$ cat config.mk
export PLATFORM = asap7
export DESIGN_NAME = cpu_run_ctrl
export DESIGN_NICKNAME = d
export VERILOG_FILES = /design/src/rtl/cpu_dbg_pkg.sv /design/src/rtl/ce_divider.sv /design/src/rtl/cpu_run_ctrl.sv
export SDC_FILE = /design/constraint.sdc
export NUM_CORES = 1
export LEC_CHECK = 0
export BUFFER_PORTS_ARGS = -buffer_cell BUFx4_ASAP7_75t_R
export CORE_UTILIZATION = 40
export CORNER = BC
export DETAILED_ROUTE_END_ITERATION = 12
export GPL_ROUTABILITY_DRIVEN = 0
export GPL_TIMING_DRIVEN = 1
export PLACE_DENSITY = 0.71
export SETUP_SLACK_MARGIN = 5.0
export SLEW_MARGIN = 20
export SYNTH_ARGS = -nofsm -noshare
export SYNTH_HDL_FRONTEND = slang
export SYNTH_SLANG_ARGS = --single-unit
$ cat constraint.sdc
# times in ps, capacitances in fF
create_clock -name i_clk -period 370 [get_ports i_clk]
set_input_delay 74 -clock i_clk [delete_from_list [all_inputs] [get_ports i_clk]]
set_output_delay 74 -clock i_clk [all_outputs]
set_load 2 [all_outputs]
$ cat src/rtl/cpu_dbg_pkg.sv
// Shared definitions for the CPU run/step debug controller.
// Holds the run-state encoding and the default timing/width constants.
// Imported by cpu_run_ctrl and ce_divider; contains no logic.
package cpu_dbg_pkg;

    // Encoding is visible on the status port (LEDs/display), so keep it fixed.
    typedef enum logic [1:0] {
        ST_IDLE  = 2'd0,
        ST_RUN   = 2'd1,
        ST_BURST = 2'd2,
        ST_BREAK = 2'd3
    } run_state_t;

    localparam int DEF_DIV   = 4;
    localparam int DEF_DIV_W = 24;
    localparam int DEF_PC_W  = 8;
    localparam int DEF_CNT_W = 16;

endpackage

$ cat src/rtl/ce_divider.sv
// Purpose: free-running 0..DIV-1 phase counter that paces RUN/BURST pulses.
// Latency: o_due is combinational; it flags the cycle before the DIV-1 slot.
// Backpressure: none; counts whenever enabled, clear has priority.
//
// Ports:
//   i_clk, i_rst   system clock, async active-low reset
//   i_clr          force the count to 0 on the next edge
//   i_en           advance the count this cycle
//   o_due          a pulse should be registered now so it lands in the DIV-1 slot
module ce_divider
    import cpu_dbg_pkg::*;
#(
    parameter int DIV   = DEF_DIV,
    parameter int DIV_W = DEF_DIV_W
) (
    input  logic i_clk,
    input  logic i_rst,
    input  logic i_clr,
    input  logic i_en,
    output logic o_due
);

    localparam logic [DIV_W-1:0] LAST   = DIV_W'(DIV - 1);
    // cpu_ce is a registered output, so the decision is taken one cycle
    // ahead of the slot in which the pulse is actually seen.
    localparam logic [DIV_W-1:0] DUE_AT = DIV_W'(DIV - 2);

    logic [DIV_W-1:0] r_cnt;

    always_ff @(posedge i_clk or negedge i_rst) begin
        if (!i_rst) begin
            r_cnt <= '0;
        end else if (i_clr) begin
            r_cnt <= '0;
        end else if (i_en) begin
            if (r_cnt == LAST) begin
                r_cnt <= '0;
            end else begin
                r_cnt <= r_cnt + 1'b1;
            end
        end
    end

    assign o_due = i_en && !i_clr && (r_cnt == DUE_AT);

endmodule

$ cat src/rtl/cpu_run_ctrl.sv
// Purpose: turns debounced run/step/burst/stop key pulses into a one-cycle CPU clock enable.
// Latency: step -> cpu_ce next cycle; run/burst -> first cpu_ce DIV cycles after the request.
// Backpressure: none; requests not applicable in the current state are dropped.
//
// Ports:
//   i_clk, i_rst                 system clock, async active-low reset
//   i_step_req/i_run_req/
//   i_stop_req/i_burst_req       one-cycle key pulses (stop > step > burst > run)
//   i_burst_len                  burst length, sampled with i_burst_req
//   i_bp_en, i_bp_addr, i_pc     PC breakpoint enable/address and current CPU address
//   i_halt_seen                  CPU has decoded a halt (level)
//   o_cpu_ce                     one-cycle clock enable to the CPU
//   o_state                      0=IDLE 1=RUN 2=BURST 3=BREAK
//   o_bp_hit, o_halted           sticky stop reasons
//   o_step_cnt                   number of cpu_ce pulses issued (wrapping)
module cpu_run_ctrl
    import cpu_dbg_pkg::*;
#(
    parameter int DIV   = DEF_DIV,
    parameter int DIV_W = DEF_DIV_W,
    parameter int PC_W  = DEF_PC_W,
    parameter int CNT_W = DEF_CNT_W
) (
    input  logic             i_clk,
    input  logic             i_rst,
    input  logic             i_step_req,
    input  logic             i_run_req,
    input  logic             i_stop_req,
    input  logic             i_burst_req,
    input  logic [7:0]       i_burst_len,
    input  logic             i_bp_en,
    input  logic [PC_W-1:0]  i_bp_addr,
    input  logic [PC_W-1:0]  i_pc,
    input  logic             i_halt_seen,
    output logic             o_cpu_ce,
    output logic [1:0]       o_state,
    output logic             o_bp_hit,
    output logic             o_halted,
    output logic [CNT_W-1:0] o_step_cnt
);

    run_state_t       r_state;
    logic             r_cpu_ce;
    logic             r_bp_hit;
    logic             r_halted;
    logic             r_skip_bp;
    logic [7:0]       r_burst_rem;
    logic [CNT_W-1:0] r_step_cnt;

    run_state_t       w_state_nxt;
    logic             w_pulse;
    logic             w_bp_hit_nxt;
    logic             w_halted_nxt;
    logic             w_skip_bp_nxt;
    logic [7:0]       w_burst_rem_nxt;
    logic             w_div_clr;
    logic             w_div_en;
    logic             w_due;
    logic             w_bp_match;

    assign w_div_en   = (r_state == ST_RUN) || (r_state == ST_BURST);
    assign w_bp_match = i_bp_en && (i_pc == i_bp_addr);

    ce_divider #(
        .DIV   (DIV),
        .DIV_W (DIV_W)
    ) u_ce_divider (
        .i_clk (i_clk),
        .i_rst (i_rst),
        .i_clr (w_div_clr),
        .i_en  (w_div_en),
        .o_due (w_due)
    );

    always_comb begin
        w_state_nxt     = r_state;
        w_pulse         = 1'b0;
        w_bp_hit_nxt    = r_bp_hit;
        w_halted_nxt    = r_halted;
        w_skip_bp_nxt   = r_skip_bp;
        w_burst_rem_nxt = r_burst_rem;
        w_div_clr       = 1'b0;

        unique case (r_state)
            ST_IDLE, ST_BREAK: begin
                if (i_stop_req) begin
                    w_state_nxt = ST_IDLE;
                end else if (i_step_req) begin
                    // A step landing on a pulse still in flight is dropped so
                    // cpu_ce can never be high on two consecutive cycles.
                    if (!r_cpu_ce) begin
                        w_pulse      = 1'b1;
                        w_state_nxt  = ST_IDLE;
                        w_bp_hit_nxt = 1'b0;
                        w_halted_nxt = 1'b0;
                    end
                end else if (i_burst_req) begin
                    if (i_burst_len != 8'd0) begin
                        w_state_nxt     = ST_BURST;
                        w_burst_rem_nxt = i_burst_len;
                        w_div_clr       = 1'b1;
                        w_skip_bp_nxt   = 1'b1;
                        w_bp_hit_nxt    = 1'b0;
                        w_halted_nxt    = 1'b0;
                    end
                end else if (i_run_req) begin
                    w_state_nxt   = ST_RUN;
                    w_div_clr     = 1'b1;
                    w_skip_bp_nxt = 1'b1;
                    w_bp_hit_nxt  = 1'b0;
                    w_halted_nxt  = 1'b0;
                end
            end

            ST_RUN, ST_BURST: begin
                if (i_stop_req) begin
                    w_state_nxt = ST_IDLE;
                end else if (i_halt_seen) begin
                    w_state_nxt  = ST_IDLE;
                    w_halted_nxt = 1'b1;
                end else if (w_due) begin
                    // skip_bp lets a resume step off the breakpoint it stopped on.
                    if (w_bp_match && !r_skip_bp) begin
                        w_state_nxt  = ST_BREAK;
                        w_bp_hit_nxt = 1'b1;
                    end else begin
                        w_pulse       = 1'b1;
                        w_skip_bp_nxt = 1'b0;
                        if (r_state == ST_BURST) begin
                            w_burst_rem_nxt = r_burst_rem - 8'd1;
                            if (r_burst_rem == 8'd1) begin
                                w_state_nxt = ST_IDLE;
                            end
                        end
                    end
                end
            end

            default: begin
                w_state_nxt = ST_IDLE;
            end
        endcase
    end

    always_ff @(posedge i_clk or negedge i_rst) begin
        if (!i_rst) begin
            r_state     <= ST_IDLE;
            r_cpu_ce    <= 1'b0;
            r_bp_hit    <= 1'b0;
            r_halted    <= 1'b0;
            r_skip_bp   <= 1'b0;
            r_burst_rem <= 8'd0;
            r_step_cnt  <= '0;
        end else begin
            r_state     <= w_state_nxt;
            r_cpu_ce    <= w_pulse;
            r_bp_hit    <= w_bp_hit_nxt;
            r_halted    <= w_halted_nxt;
            r_skip_bp   <= w_skip_bp_nxt;
            r_burst_rem <= w_burst_rem_nxt;
            if (w_pulse) begin
                r_step_cnt <= r_step_cnt + 1'b1;
            end
        end
    end

    assign o_cpu_ce   = r_cpu_ce;
    assign o_state    = r_state;
    assign o_bp_hit   = r_bp_hit;
    assign o_halted   = r_halted;
    assign o_step_cnt = r_step_cnt;

endmodule

; Word level (Yosys, flattened, before mapping)
; Index checks and enable logic that the tools add are counted.
[classes]
addsub = 3
mul = 0
div_mod_pow = 0
n_lt_le_gt_ge = 0
eq_ne = 29
shifts = 0
n_mux = 64
bitwise = 0
reduce_logical = 17
[ops]
columns = cell, count
row1 = $mux 24, 3
row2 = $mux 8, 9
row3 = $eq 24x2->1 const B, 2
row4 = $mux 1, 34
row5 = $add 24x1->24 const B, 1
row6 = $mux 2, 12
row7 = $ne 2x2->1 const B, 10
row8 = $ne 5x5->1 const B, 4
row9 = $add 16x1->16 const B, 1
row10 = $pmux 8 s2, 1
row11 = $reduce_and 8->1, 2
row12 = $ne 4x4->1 const B, 3
row13 = $reduce_and 6->1, 2
row14 = $ne 3x3->1 const B, 3
row15 = $reduce_and 9->1, 1
row16 = $eq 8x1->1 const B, 1
row17 = $eq 8x8->1, 1
row18 = $pmux 1 s2, 4
row19 = $reduce_bool 8->1, 1
row20 = $sub 8x1->8 const B, 1
row21 = $eq 2x2->1 const B, 2
row22 = $logic_and 1x1->1, 4
row23 = $ne 4x3->1 const B, 1
row24 = $pmux 2 s2, 1
row25 = other kinds (7), 9
[totals]
register_bits = 54
latchBits = 0
ramBits = 0
romBits = 0
inputBits = 32
output_inout_bits = 21
word_cells = 121
n_memories = 0

; Logic depth before layout (Yosys ltp)
; Gate-level depths: netlist of the first run.
[logic_depth]
depth_word = 13
ltp_mapped = 10
depth_no_buf = 7

; Modules after synthesis
; A second synthesis of the first run with hierarchy kept.
[hier_totals]
cells_unflattened = 361
area_unflattened_um2 = 50.928
[modules_own_cells]
columns = mod, n_inst, cells_each, area_per_inst_um2, seq_area_each_um2
row1 = cpu_run_ctrl, 1, 205, 28.504, 11.372
row2 = ce_divider, 1, 156, 22.424, 9.098

; Least setup slack after synthesis of the first run
; OpenSTA, ideal clock, no wires.
[synth_timing]
path_kind = flip-flop to flip-flop
from = reg u_ce_divider.r_cnt[1]
to = reg u_ce_divider.r_cnt[23]
arrival_ps = 265.3
required_time_ps = 355.4
slack_ps = 90.2
path_stages_with_launch = 8
path_cell_list = DFFASRHQNx1 OR4x1 OR4x1 OR3x1 OR4x1 OR5x1 XOR2x2 AND2x4
[synth_between]
elab_chain_len = 4
elab_cells_between_ends = 5
[synth_lines]
columns = element, line
row1 = start: declaration, ce_divider.sv:28  ; logic [DIV_W-1:0] r_cnt;
row2 = start signal: assignment, ce_divider.sv:39  ; r_cnt <= r_cnt + 1'b1;
row3 = $add 24x1->24 / $eq 24x2->1 (equally long branches), "ce_divider.sv:39, ce_divider.sv:36"
row4 = $mux 24 *, ce_divider.sv:36  ; if (r_cnt == LAST) begin
row5 = $mux 24 *, ce_divider.sv:35  ; end else if (i_en) begin
row6 = $mux 24 *, ce_divider.sv:33  ; end else if (i_clr) begin
; Every way passes the cells marked *; elsewhere a longest branch is shown, timed or not. The select of a mux whose other input is x is not followed.
; A chain may end at the register's enable or synchronous reset.

; Final worst setup path of the first run
; Ends and elaborated chain as after synthesis.

==> metrics.md, run 1 <==
| Metric | Value |
|---|---|
| Run status | `finished, final reports clean` |
| Top library cells by usage in the layout, fill and taps aside | `BUFx4_ASAP7_75t_R, DFFASRHQNx1_ASAP7_75t_R, TIEHIx1_ASAP7_75t_R, INVx1_ASAP7_75t_R` |
| Distinct cell type count of the synthesized netlist | `30` |
| Top post-synthesis cells by area | `DFFASRHQNx1_ASAP7_75t_R, XNOR2x2_ASAP7_75t_R, AND3x1_ASAP7_75t_R` |
| Critical path fanouts, max | `6` |
| Instance area at placement | `55.6 µm²` |
| Number of vias in the routed layout | `3275` |
| Setup-failing EPs final | `0` |
| Wirelength, routed | `856 µm` |
| Largest stage delay on the critical path | `60 ps` |
| Number of CTS-inserted buffers | `5` |
| Worst setup skew after layout | `3.24 ps` |
| Core region area | `113 µm²` |
| Detailed-placement wirelength estimate | `648 µm` |
| Post-CTS Setup Repair Bufs | `0` |
| Type of element capturing the critical path | `flop` |
| Initial Utilization | `41.2%` |
| Number of resized instances in the post-cts repair step | `0` |
| H-tree depth reported by CTS | `2` |
| Post-CTS clock slew at the launch and capture registers of the worst setup and hold paths | `22 ps` |
| # IOs | `53` |
| Worst ir drop on vdd | `5590 µV` |
| Max Clock Freq | `3390 MHz` |
| Via-to-Cell Ratio | `6.59` |
| Vertical die dimension | `12.8 µm` |
| Critical path, cell by cell | `OR4x1, OR4x1, OR3x1, OR4x1, OR5x1, XOR2x2, AND2x4` |
| Clock tree from TritonCTS | `done` |
| Footprint of the multi-input gates | `23.8 µm²` |
| Final nets | `450` |
| Critical path arrival | `326 ps` |
| Total inserted antenna cells | `0` |
| Sequential area share after synthesis | `43.9%` |
| Die footprint | `164 µm²` |
| Final design instance area without fill | `56.6 µm²` |
| Kind of critical path | `reg2reg` |
| Routed length per placed instance | `1.72 µm` |
| Layout fillers | `557` |
| Data required time at the worst endpoint | `401 ps` |
| DRC marker count from the first detailed-route iteration | `77` |
| Area grow syn2layout | `21.4%` |
| Number of instances in the synthesized netlist | `316` |
| Period utilization | `79.8%` |
| Count of pins over their slew limit | `0` |
| Max stage delay cell, worst path | `DFFASRHQNx1_ASAP7_75t_R` |
| Relative slew margins | `60.9%` |
| Kind of launch point of the worst setup path | `flop` |
| Area leader, netlist | `DFFASRHQNx1_ASAP7_75t_R` |
| Largest net degree at the start of global routing | `55` |
| Skew-Pair Late Insertion Delay | `44 ps` |
| Portion of synthesized cell area occupied by the leading cell type | `43.9%` |
| Share of post-route cells with drive strength above 1 | `31.7%` |
| Final hold viol count | `0` |
| M4 capacity usage during global routing | `2.23%` |
| Remaining Overflow, GRT | `0` |
| PwrDens | `13900 nW/µm²` |
| Standby leakage power | `28.8 nW` |
| Global-route wire length before repair | `1430 µm` |
| Max_cap viols | `0` |
| M2 Usage GRT | `15.1%` |
| GRT Max-Usage Layer | `M2` |
| Maximum number of buffers from clock root to sink | `2` |
| Yosys synthesis warning count | `1` |
| Clock Sinks | `54` |
| Setup TNS after final layout | `0 ps` |
| Die span in x | `12.8 µm` |
| Final core utilization | `50.0%` |
| Number of synthesized register bits | `54` |
| Avg Inst Size Synth | `0.148 µm²` |
| DRC violations left | `0` |
| Global routing M3 resource utilization | `12.8%` |
| All-layer global routing usage | `6.48%` |
| Post-cts hold buffer count | `0` |
| Rows | `39` |
| Number of input and output port buffers inserted | `52` |
| Type of the worst min-delay path | `reg2reg` |
| Cell seen most often among critical-path stages | `OR4x1_ASAP7_75t_R` |
| Unrepaired setup endpoints after global routing | `no` |
| Actual transition at the worst max-transition pin | `125 ps` |
| Leading cell type in the layout, fill and taps excluded | `BUFx4_ASAP7_75t_R` |
| Clock Tree Root | `BUFx4_ASAP7_75t_R` |
| Clock period minus final worst setup slack | `295 ps` |
| Seq. cell area | `20.5 µm²` |
| Number of global-route vias before repair | `3132` |
| Antenna Nets Post-Route | `0` |
| Cell area after technology mapping | `46.6 µm²` |
| Length of the first detailed-routing pass in iterations | `2` |
| Smallest hold slack | `38.8 ps` |
-- kinds of logic after synthesis --
kind of cell | Yosys count | share of synthesized area [%]
other | 1 | 0.0938
xor gates and xnor gates | 34 | 11.7
DFF | 54 | 43.9
buffers and inverters | 42 | 5.04
AOI/OAI and AO/OA | 61 | 14.3
and+or+nand+nor | 124 | 25.0
-- critical path: cells and delay by family, from the launching register on --
| family | cells | cell delay, ps |
|---|---|---|
| flops | 1 | 60 |
| simple gates | 6 | 193 |
| xor+xnor | 1 | 27 |
-- report_power, final --
part | internal [W] | leakage (nW) | total (W) | switching, W
clock | 0.0000664 | 0.805 | 0.000134 | 0.0000680
sequential | 0.000228 | 5.83 | 0.000286 | 0.0000575
combinational | 0.000188 | 22.1 | 0.000368 | 0.000180
total | 0.000482 | 28.8 | 0.000788 | 0.000306
-- state kept, by name, indices dropped and copies added (netlist names) --
name	cells
r_burst_rem	8
o_step_cnt	16
u_ce_divider.r_cnt	24
r_skip_bp	1
o_bp_hit	1
o_halted	1
o_state	2
o_cpu_ce	1
-- stage by stage --
step                      std cells  worst slack, ps  total power [W]
after global placement          489             79.6         0.000655
after global routing            497             71.4         0.000817
final                           497             74.7         0.000788
after detailed placement        489             77.1         0.000658
after floorplan                 369             90.2         0.000589
after CTS                       497             77.3         0.000790
-- cell usage after synthesis, drive strengths merged --
cell type   n
AND3       24
OAI21      18
OAI22       1
AND5        4
OA211       3
BUF        11
OR3        24
AO211       1
INV        31
NOR2        3
AND4        6
TIEHI       1
OR4        15
XOR2       10
DFFASRHQN  54
XNOR2      24
AO22        4
OA21        7
OR5         5
NAND2      15
OR2         9
AND2       17
AOI21       5
AO21       21
NAND3       2
AOI211      1
-- final timing paths --
check                                 startpoint                     end  slack, ps  cells past startpoint
setup / recovery           u_ce_divider.r_cnt[1]  u_ce_divider.r_cnt[23]         75                      7
hold / removal                         r_skip_bp               r_skip_bp         39                      1
setup reg to reg           u_ce_divider.r_cnt[1]  u_ce_divider.r_cnt[23]         75                      7
hold reg to reg                        r_skip_bp               r_skip_bp         39                      1
max in group asynchronous                  i_rst          r_burst_rem[4]        291                      1
min in group asynchronous                  i_rst           o_step_cnt[8]         39                      1
-- metal layers --
layer | routed length [µm] | vias up
M1 | - | 1244
M2 | 331 | 1827
M3 | 421 | 175
M4 | 74 | 29
M5 | 29 | 0
M6 | 0 | 0
M7 | 0 | -
-- cell type report --
cell class	instances	share of cell area (%)
clock buffer	8	1.75
sequential	54	36.2
timing repair buffer	53	9.53
multi-input combinational	219	42.0
tie	54	4.17
tap	78	4.02
inverter	31	2.40
No activity file was read; power rests on OpenSTA's default activity.
==> run 2: changes to the inputs <==
--- a/config.mk
+++ b/config.mk
@@ -11,7 +11,7 @@
 export DETAILED_ROUTE_END_ITERATION = 12
 export GPL_ROUTABILITY_DRIVEN = 0
 export GPL_TIMING_DRIVEN = 1
-export PLACE_DENSITY = 0.71
+export PLACE_DENSITY = 0.73
 export SETUP_SLACK_MARGIN = 5.0
 export SLEW_MARGIN = 20
 export SYNTH_ARGS = -nofsm -noshare
==> constraint.sdc (replaced) <==
# times in ps, capacitances in fF
create_clock -name i_clk -period 250 [get_ports i_clk]
set_input_delay 50 -clock i_clk [delete_from_list [all_inputs] [get_ports i_clk]]
set_output_delay 50 -clock i_clk [all_outputs]
set_load 2 [all_outputs]
==> metrics.md, run 2 (synthesis gave the netlist of run 1 again) <==
| Metric | Value |
|---|---|
| Dpl cells | `530 (+8.4%)` |
| Post-route non-filler standard cell count | `550 (+11%)` |
| Max reg flops | `24 (unchanged)` |
| Number of input and output port buffers inserted | `52 (unchanged)` |
| Max_cap viols | `0 (unchanged)` |
| All-layer global routing usage | `6.85% (+0.37 points)` |
| Clock period minus final worst setup slack | `248 ps (-47.4 ps)` |
| Core region area | `113 µm² (unchanged)` |
| Relative slew margins | `62.9% (+2.0 points)` |
| Rows | `39 (unchanged)` |
| Detailed-placement wirelength estimate | `700 µm (+8.0%)` |
| Unrepaired setup endpoints after global routing | `yes` |
| Register containing the most flip-flops in the final layout | `u_ce_divider.r_cnt` |
| Data required time at the worst endpoint | `282 ps (-119 ps)` |
| Number of CTS-inserted buffers | `5 (unchanged)` |
| Largest net degree at the start of global routing | `55 (unchanged)` |
| Routed length per placed instance | `1.63 µm (-5.3%)` |
| Worst ir drop on vdd | `8370 µV (+50%)` |
| Number of global-route vias before repair | `3314 (+5.8%)` |
| Post-cts hold buffer count | `0 (unchanged)` |
| Standby leakage power | `36.2 nW (+26%)` |
| Max stage delay cell, worst path | `DFFASRHQNx1_ASAP7_75t_R` |
| Clock tree from TritonCTS | `done` |
| Initial Utilization | `41.2% (unchanged)` |
| Top library cells by usage in the layout, fill and taps aside | `BUFx4_ASAP7_75t_R, DFFASRHQNx1_ASAP7_75t_R, TIEHIx1_ASAP7_75t_R, BUFx3_ASAP7_75t_R, INVx1_ASAP7_75t_R` |
| Cell seen most often among critical-path stages | `OR4x1_ASAP7_75t_R` |
| Layout fillers | `594 (+6.6%)` |
| Leading cell type in the layout, fill and taps excluded | `BUFx4_ASAP7_75t_R` |
| M4 Routed Length | `87 µm (+18%)` |
| Setup TNS after final layout | `0 ps (unchanged)` |
| Length of the first detailed-routing pass in iterations | `3 (+1)` |
| # IOs | `53 (unchanged)` |
| Via-to-Cell Ratio | `6.31 (-4.2%)` |
| Skew-Pair Late Insertion Delay | `44 ps (about the same)` |
| Count of pins over their slew limit | `0 (unchanged)` |
| Area grow syn2layout | `32.7%` |
| Final hold viol count | `0 (unchanged)` |
| Clock Tree Root | `BUFx4_ASAP7_75t_R` |
| Final nets | `503 (+12%)` |
| Setup-failing EPs final | `0 (unchanged)` |
| Clock Sinks | `54 (unchanged)` |
| Maximum number of buffers from clock root to sink | `2 (unchanged)` |
| Die footprint | `164 µm² (unchanged)` |
| Actual transition at the worst max-transition pin | `119 ps (-6.43 ps)` |
| Max Clock Freq | `4030 MHz (+19%)` |
| Period utilization | `99.2% (+19 points)` |
| M3 layer wire length in the routed design | `456 µm (+8.3%)` |
| Kind of critical path | `reg2reg` |
| Vertical die dimension | `12.8 µm (unchanged)` |
| Kind of launch point of the worst setup path | `flop` |
| Global-route wire length before repair | `1480 µm (+3.7%)` |
| Number of vias in the routed layout | `3472 (+6.0%)` |
| Critical path fanouts, max | `3 (-3)` |
| Type of element capturing the critical path | `flop` |
| PwrDens | `20500 nW/µm² (+47%)` |
| Critical path, cell by cell | `OR4x1, OR4x1, OR3x1, OR4x1, OR5x1, XOR2x2, AND2x4` |
| Power, Total | `0.00127 W (+61%)` |
| Wirelength, routed | `897 µm (+4.8%)` |
| Total inserted antenna cells | `0 (unchanged)` |
| Worst setup skew after layout | `3.25 ps (+0.0124 ps)` |
| Remaining Overflow, GRT | `0 (unchanged)` |
| FF-to-FF setup slack | `2 ps (-73 ps)` |
| Post-CTS clock slew at the launch and capture registers of the worst setup and hold paths | `21 ps (about the same)` |
| H-tree depth reported by CTS | `2 (unchanged)` |
| Share of post-route cells with drive strength above 1 | `40.0% (+8.3 points)` |
| Die span in x | `12.8 µm (unchanged)` |
| WL M2 | `328 µm (-0.91%)` |
| Type of the worst min-delay path | `in2async` |
| Critical path arrival | `280 ps (-46 ps)` |
| Run status | `finished, final reports clean` |
| DRC marker count from the first detailed-route iteration | `64 (-17%)` |
| Antenna Nets Post-Route | `0 (unchanged)` |
| DRC violations left | `0 (unchanged)` |
| Largest stage delay on the critical path | `46 ps (-14 ps)` |
run 2: per-layer routing:
metal / part of all wire (%) / vias to the layer above / track usage, %
M5: 2.8 / 0 / 1.88
M4: 9.7 / 29 / 2.48
M1: - / 1350 / -
M3: 51 / 185 / 14.2
M2: 37 / 1908 / 14.9
M7: 0 / - / 0
M6: 0 / 0 / 0
run 2: cell type report:
class / count / area (µm²) / area share, %
inverter: 31 / 1.36 / 2.19
tie: 54 / 2.36 / 3.82
tap: 78 / 2.27 / 3.68
sequential: 54 / 20.5 / 33.1
clock buffer: 8 / 1.04 / 1.67
timing repair buffer: 106 / 10.3 / 16.7
multi-input combinational: 219 / 24.0 / 38.8
run 2: final timing paths:
check	cells after the start	from	to
worst max-delay path	7	u_ce_divider.r_cnt[1]	u_ce_divider.r_cnt[23]
worst min-delay path	1	i_rst	u_ce_divider.r_cnt[16]
worst max register to register	7	u_ce_divider.r_cnt[1]	u_ce_divider.r_cnt[23]
worst min register to register	1	r_skip_bp	r_skip_bp
max in group asynchronous	1	i_rst	o_cpu_ce
min in group i_clk	3	i_stop_req	o_state[0]
run 2: critical path: cells and delay by family (launching register included):
kind | cells | cell delay, ps
xor+xnor | 1 | 26
simple gates | 6 | 163
flops | 1 | 46
run 2: power by group:
group | internal [W] | switching, W
registers | 0.000338 | 0.0000692
clock network | 0.000102 | 0.0000988
logic | 0.000356 | 0.000305
total | 0.000796 | 0.000473
run 2: what timing repair did:
action	CTS	global route
resized for setup	1	4
hold endpoints to repair	0	0
endpoints found under the setup margin	10	9
pin swaps	7	18
setup buffers	8	4
run 2: stage by stage:
step / util, % / area (µm²) / hold slack (ps) / setup slack [ps]
global placement: 52.5 / 59.4 / 37.9 / -6.37
CTS: 54.2 / 61.4 / 22.4 / 2.24
floorplan: - / 49.1 / 33.1 / -24.3
global route: 54.6 / 61.8 / 13.9 / -1.13
finish: 54.6 / 61.8 / 16.1 / 2.08
detailed placement: 52.5 / 59.4 / 38.1 / -9.08
==> run 3: changes to the inputs <==
--- a/config.mk
+++ b/config.mk
@@ -6,12 +6,13 @@
 export NUM_CORES = 1
 export LEC_CHECK = 0
 export BUFFER_PORTS_ARGS = -buffer_cell BUFx4_ASAP7_75t_R
+export CORE_ASPECT_RATIO = 1.1
 export CORE_UTILIZATION = 40
 export CORNER = BC
 export DETAILED_ROUTE_END_ITERATION = 12
 export GPL_ROUTABILITY_DRIVEN = 0
 export GPL_TIMING_DRIVEN = 1
-export PLACE_DENSITY = 0.73
+export PLACE_DENSITY = 0.72
 export SETUP_SLACK_MARGIN = 5.0
 export SLEW_MARGIN = 20
 export SYNTH_ARGS = -nofsm -noshare
==> metrics.md, run 3 (synthesis gave the netlist of run 1 again) <==
| Metric | Value |
|---|---|
| Final hold viol count | `0 (unchanged)` |
| Critical path arrival | `283 ps (+3 ps)` |
| Net switching fraction of the power | `39.7% (+2.4 points)` |
| Register containing the most flip-flops in the final layout | `u_ce_divider.r_cnt` |
| Number of CTS-inserted buffers | `5 (unchanged)` |
| CP top delay family | `simple AND/OR/NAND/NOR gates` |
| PwrDens | `19800 nW/µm² (-3.6%)` |
| # IOs | `53 (unchanged)` |
| Max stage delay cell, worst path | `DFFASRHQNx1_ASAP7_75t_R` |
| Global-route wire length before repair | `1480 µm (unchanged)` |
| Detailed-placement wirelength estimate | `671 µm (-4.1%)` |
| Combinational share of power | `52.1% (about the same)` |
| Relative slew margins | `67.1% (+4.2 points)` |
| Switching power summed over all nets | `0.000481 W (+1.7%)` |
| Final nets | `501 (-0.40%)` |
| Setup-failing EPs final | `0 (unchanged)` |
| Routed length per placed instance | `1.61 µm (-1.5%)` |
| Length of the first detailed-routing pass in iterations | `4 (+1)` |
| Via-to-Cell Ratio | `6.28 (-0.53%)` |
| Worst setup skew after layout | `4.04 ps (+0.783 ps)` |
| Post-cts hold buffer count | `0 (unchanged)` |
| Maximum number of buffers from clock root to sink | `2 (unchanged)` |
| Vertical die dimension | `13.3 µm (+4.1%)` |
| Portion of total power attributed to sequential cells | `33.5% (+1.4 points)` |
| Largest net degree at the start of global routing | `55 (unchanged)` |
| Count of pins over their slew limit | `0 (unchanged)` |
| DRC violations left | `0 (unchanged)` |
| Type of the worst min-delay path | `in2async` |
| Number of input and output port buffers inserted | `52 (unchanged)` |
| Critical path, cell by cell | `OR4x1, OR4x1, OR3x1, OR4x1, OR5x1, XOR2x2, AND2x4` |
| Actual transition at the worst max-transition pin | `105 ps (-13.3 ps)` |
| Unrepaired setup endpoints after global routing | `yes` |
| Data required time at the worst endpoint | `284 ps (+2 ps)` |
| H-tree depth reported by CTS | `2 (unchanged)` |
| Remaining Overflow, GRT | `0 (unchanged)` |
| Proportion of power drawn by the clock network | `14.4% (-1.4 points)` |
| Die footprint | `164 µm² (about the same)` |
| Number of global-route vias before repair | `3370 (+1.7%)` |
| Area grow syn2layout | `31.5%` |
| Clock Tree Root | `BUFx4_ASAP7_75t_R` |
| Kind of launch point of the worst setup path | `flop` |
| Type of element capturing the critical path | `flop` |
| DRC marker count from the first detailed-route iteration | `56 (-13%)` |
| Share of post-route cells with drive strength above 1 | `39.6% (-0.47 points)` |
| Critical path fanouts, max | `2 (-1)` |
| Number of vias in the routed layout | `3466 (-0.17%)` |
| Final core utilization | `54.0% (-0.67 points)` |
| Post-CTS clock slew at the launch and capture registers of the worst setup and hold paths | `25 ps (+4 ps)` |
| Top library cells by usage in the layout, fill and taps aside | `BUFx4_ASAP7_75t_R, DFFASRHQNx1_ASAP7_75t_R, TIEHIx1_ASAP7_75t_R, BUFx3_ASAP7_75t_R, INVx1_ASAP7_75t_R` |
| Clock period minus final worst setup slack | `249 ps (+1.54 ps)` |
| Buffers and inverters on the worst path | `0 (unchanged)` |
| Wirelength, routed | `887 µm (-1.1%)` |
| Clock tree from TritonCTS | `done` |
| Antenna Nets Post-Route | `0 (unchanged)` |
| Die span in x | `12.3 µm (-3.9%)` |
| Total inserted antenna cells | `0 (unchanged)` |
| Largest stage delay on the critical path | `46 ps (about the same)` |
| Worst ir drop on vdd | `9210 µV (+10%)` |
| All-layer global routing usage | `6.74% (-0.11 points)` |
| Max reg flops | `24 (unchanged)` |
| Internal power consumption | `0.000731 W (-8.1%)` |
| Period utilization | `99.8% (+0.62 points)` |
| Cell seen most often among critical-path stages | `OR4x1_ASAP7_75t_R` |
| Leading cell type in the layout, fill and taps excluded | `BUFx4_ASAP7_75t_R` |
| Max Clock Freq | `4010 MHz (-0.62%)` |
| Core region area | `114 µm² (+0.37%)` |
| Initial Utilization | `41.0% (-0.15 points)` |
| Rows | `41 (+5.1%)` |
| Skew-Pair Late Insertion Delay | `46 ps (+2 ps)` |
| Power, Total | `0.00121 W (-4.5%)` |
| Max_cap viols | `0 (unchanged)` |
| Run status | `finished, final reports clean` |
| Clock Sinks | `54 (unchanged)` |
| Smallest hold slack | `17.9 ps (+1.76 ps)` |
| Kind of critical path | `reg2reg` |
| Standby leakage power | `35.3 nW (-2.5%)` |
## run 3: power groups by stage
stage               Combinational, W  Clock, W  Sequential (W)
floorplan                   0.000467         0        0.000407
global placement            0.000614         0        0.000413
detailed placement          0.000617         0        0.000415
CTS                         0.000621  0.000178        0.000406
global route                0.000660  0.000184        0.000412
finish                      0.000632  0.000174        0.000406
## run 3: path summary, 6_finish.rpt
check	from	to	slack, ps	cells past startpoint
worst max-delay path	u_ce_divider.r_cnt[3]	u_ce_divider.r_cnt[23]	0.5	7
worst min-delay path	i_rst	u_ce_divider.r_cnt[15]	18	1
worst max register to register	u_ce_divider.r_cnt[3]	u_ce_divider.r_cnt[23]	0.5	7
worst min register to register	r_skip_bp	r_skip_bp	39	1
max in group asynchronous	i_rst	r_skip_bp	203	1
min in group i_clk	i_burst_len[2]	r_burst_rem[2]	33	3
## run 3: routing by layer
metal	wire, µm	GRT usage, %	vias to the layer above
M1	-	-	1346
M2	327	14.4	1922
M3	442	13.9	156
M4	77	2.45	42
M5	39	2.18	0
M6	0	0	0
M7	0	0	-
## run 3: cell type report
type                       instances  area, µm²
multi-input combinational        219       23.8
inverter                          31       1.36
clock inverter                     3      0.496
tap                               82       2.39
fill                             595       52.3
tie                               54       2.36
sequential                        54       20.5
clock buffer                       5      0.510
timing repair buffer             104       9.94
## run 3: stage by stage
stage | worst slack (ps) | std cells | setup TNS, ps | area (µm²)
floorplan | -24.3 | 369 | -93.5 | 49.1
CTS | 3.86 | 547 | 0 | 60.8
finish | 0.533 | 552 | 0 | 61.3
global placement | -13.3 | 533 | -26.0 | 59.3
detailed placement | -16.3 | 533 | -32.2 | 59.3
global route | -3.82 | 552 | -5.76 | 61.3
## run 3: timing repair
action / CTS / global route
resized for setup: 1 / 1
pin swaps: 4 / 9
setup endpoints to repair: 9 / 7
setup buffers: 6 / 5
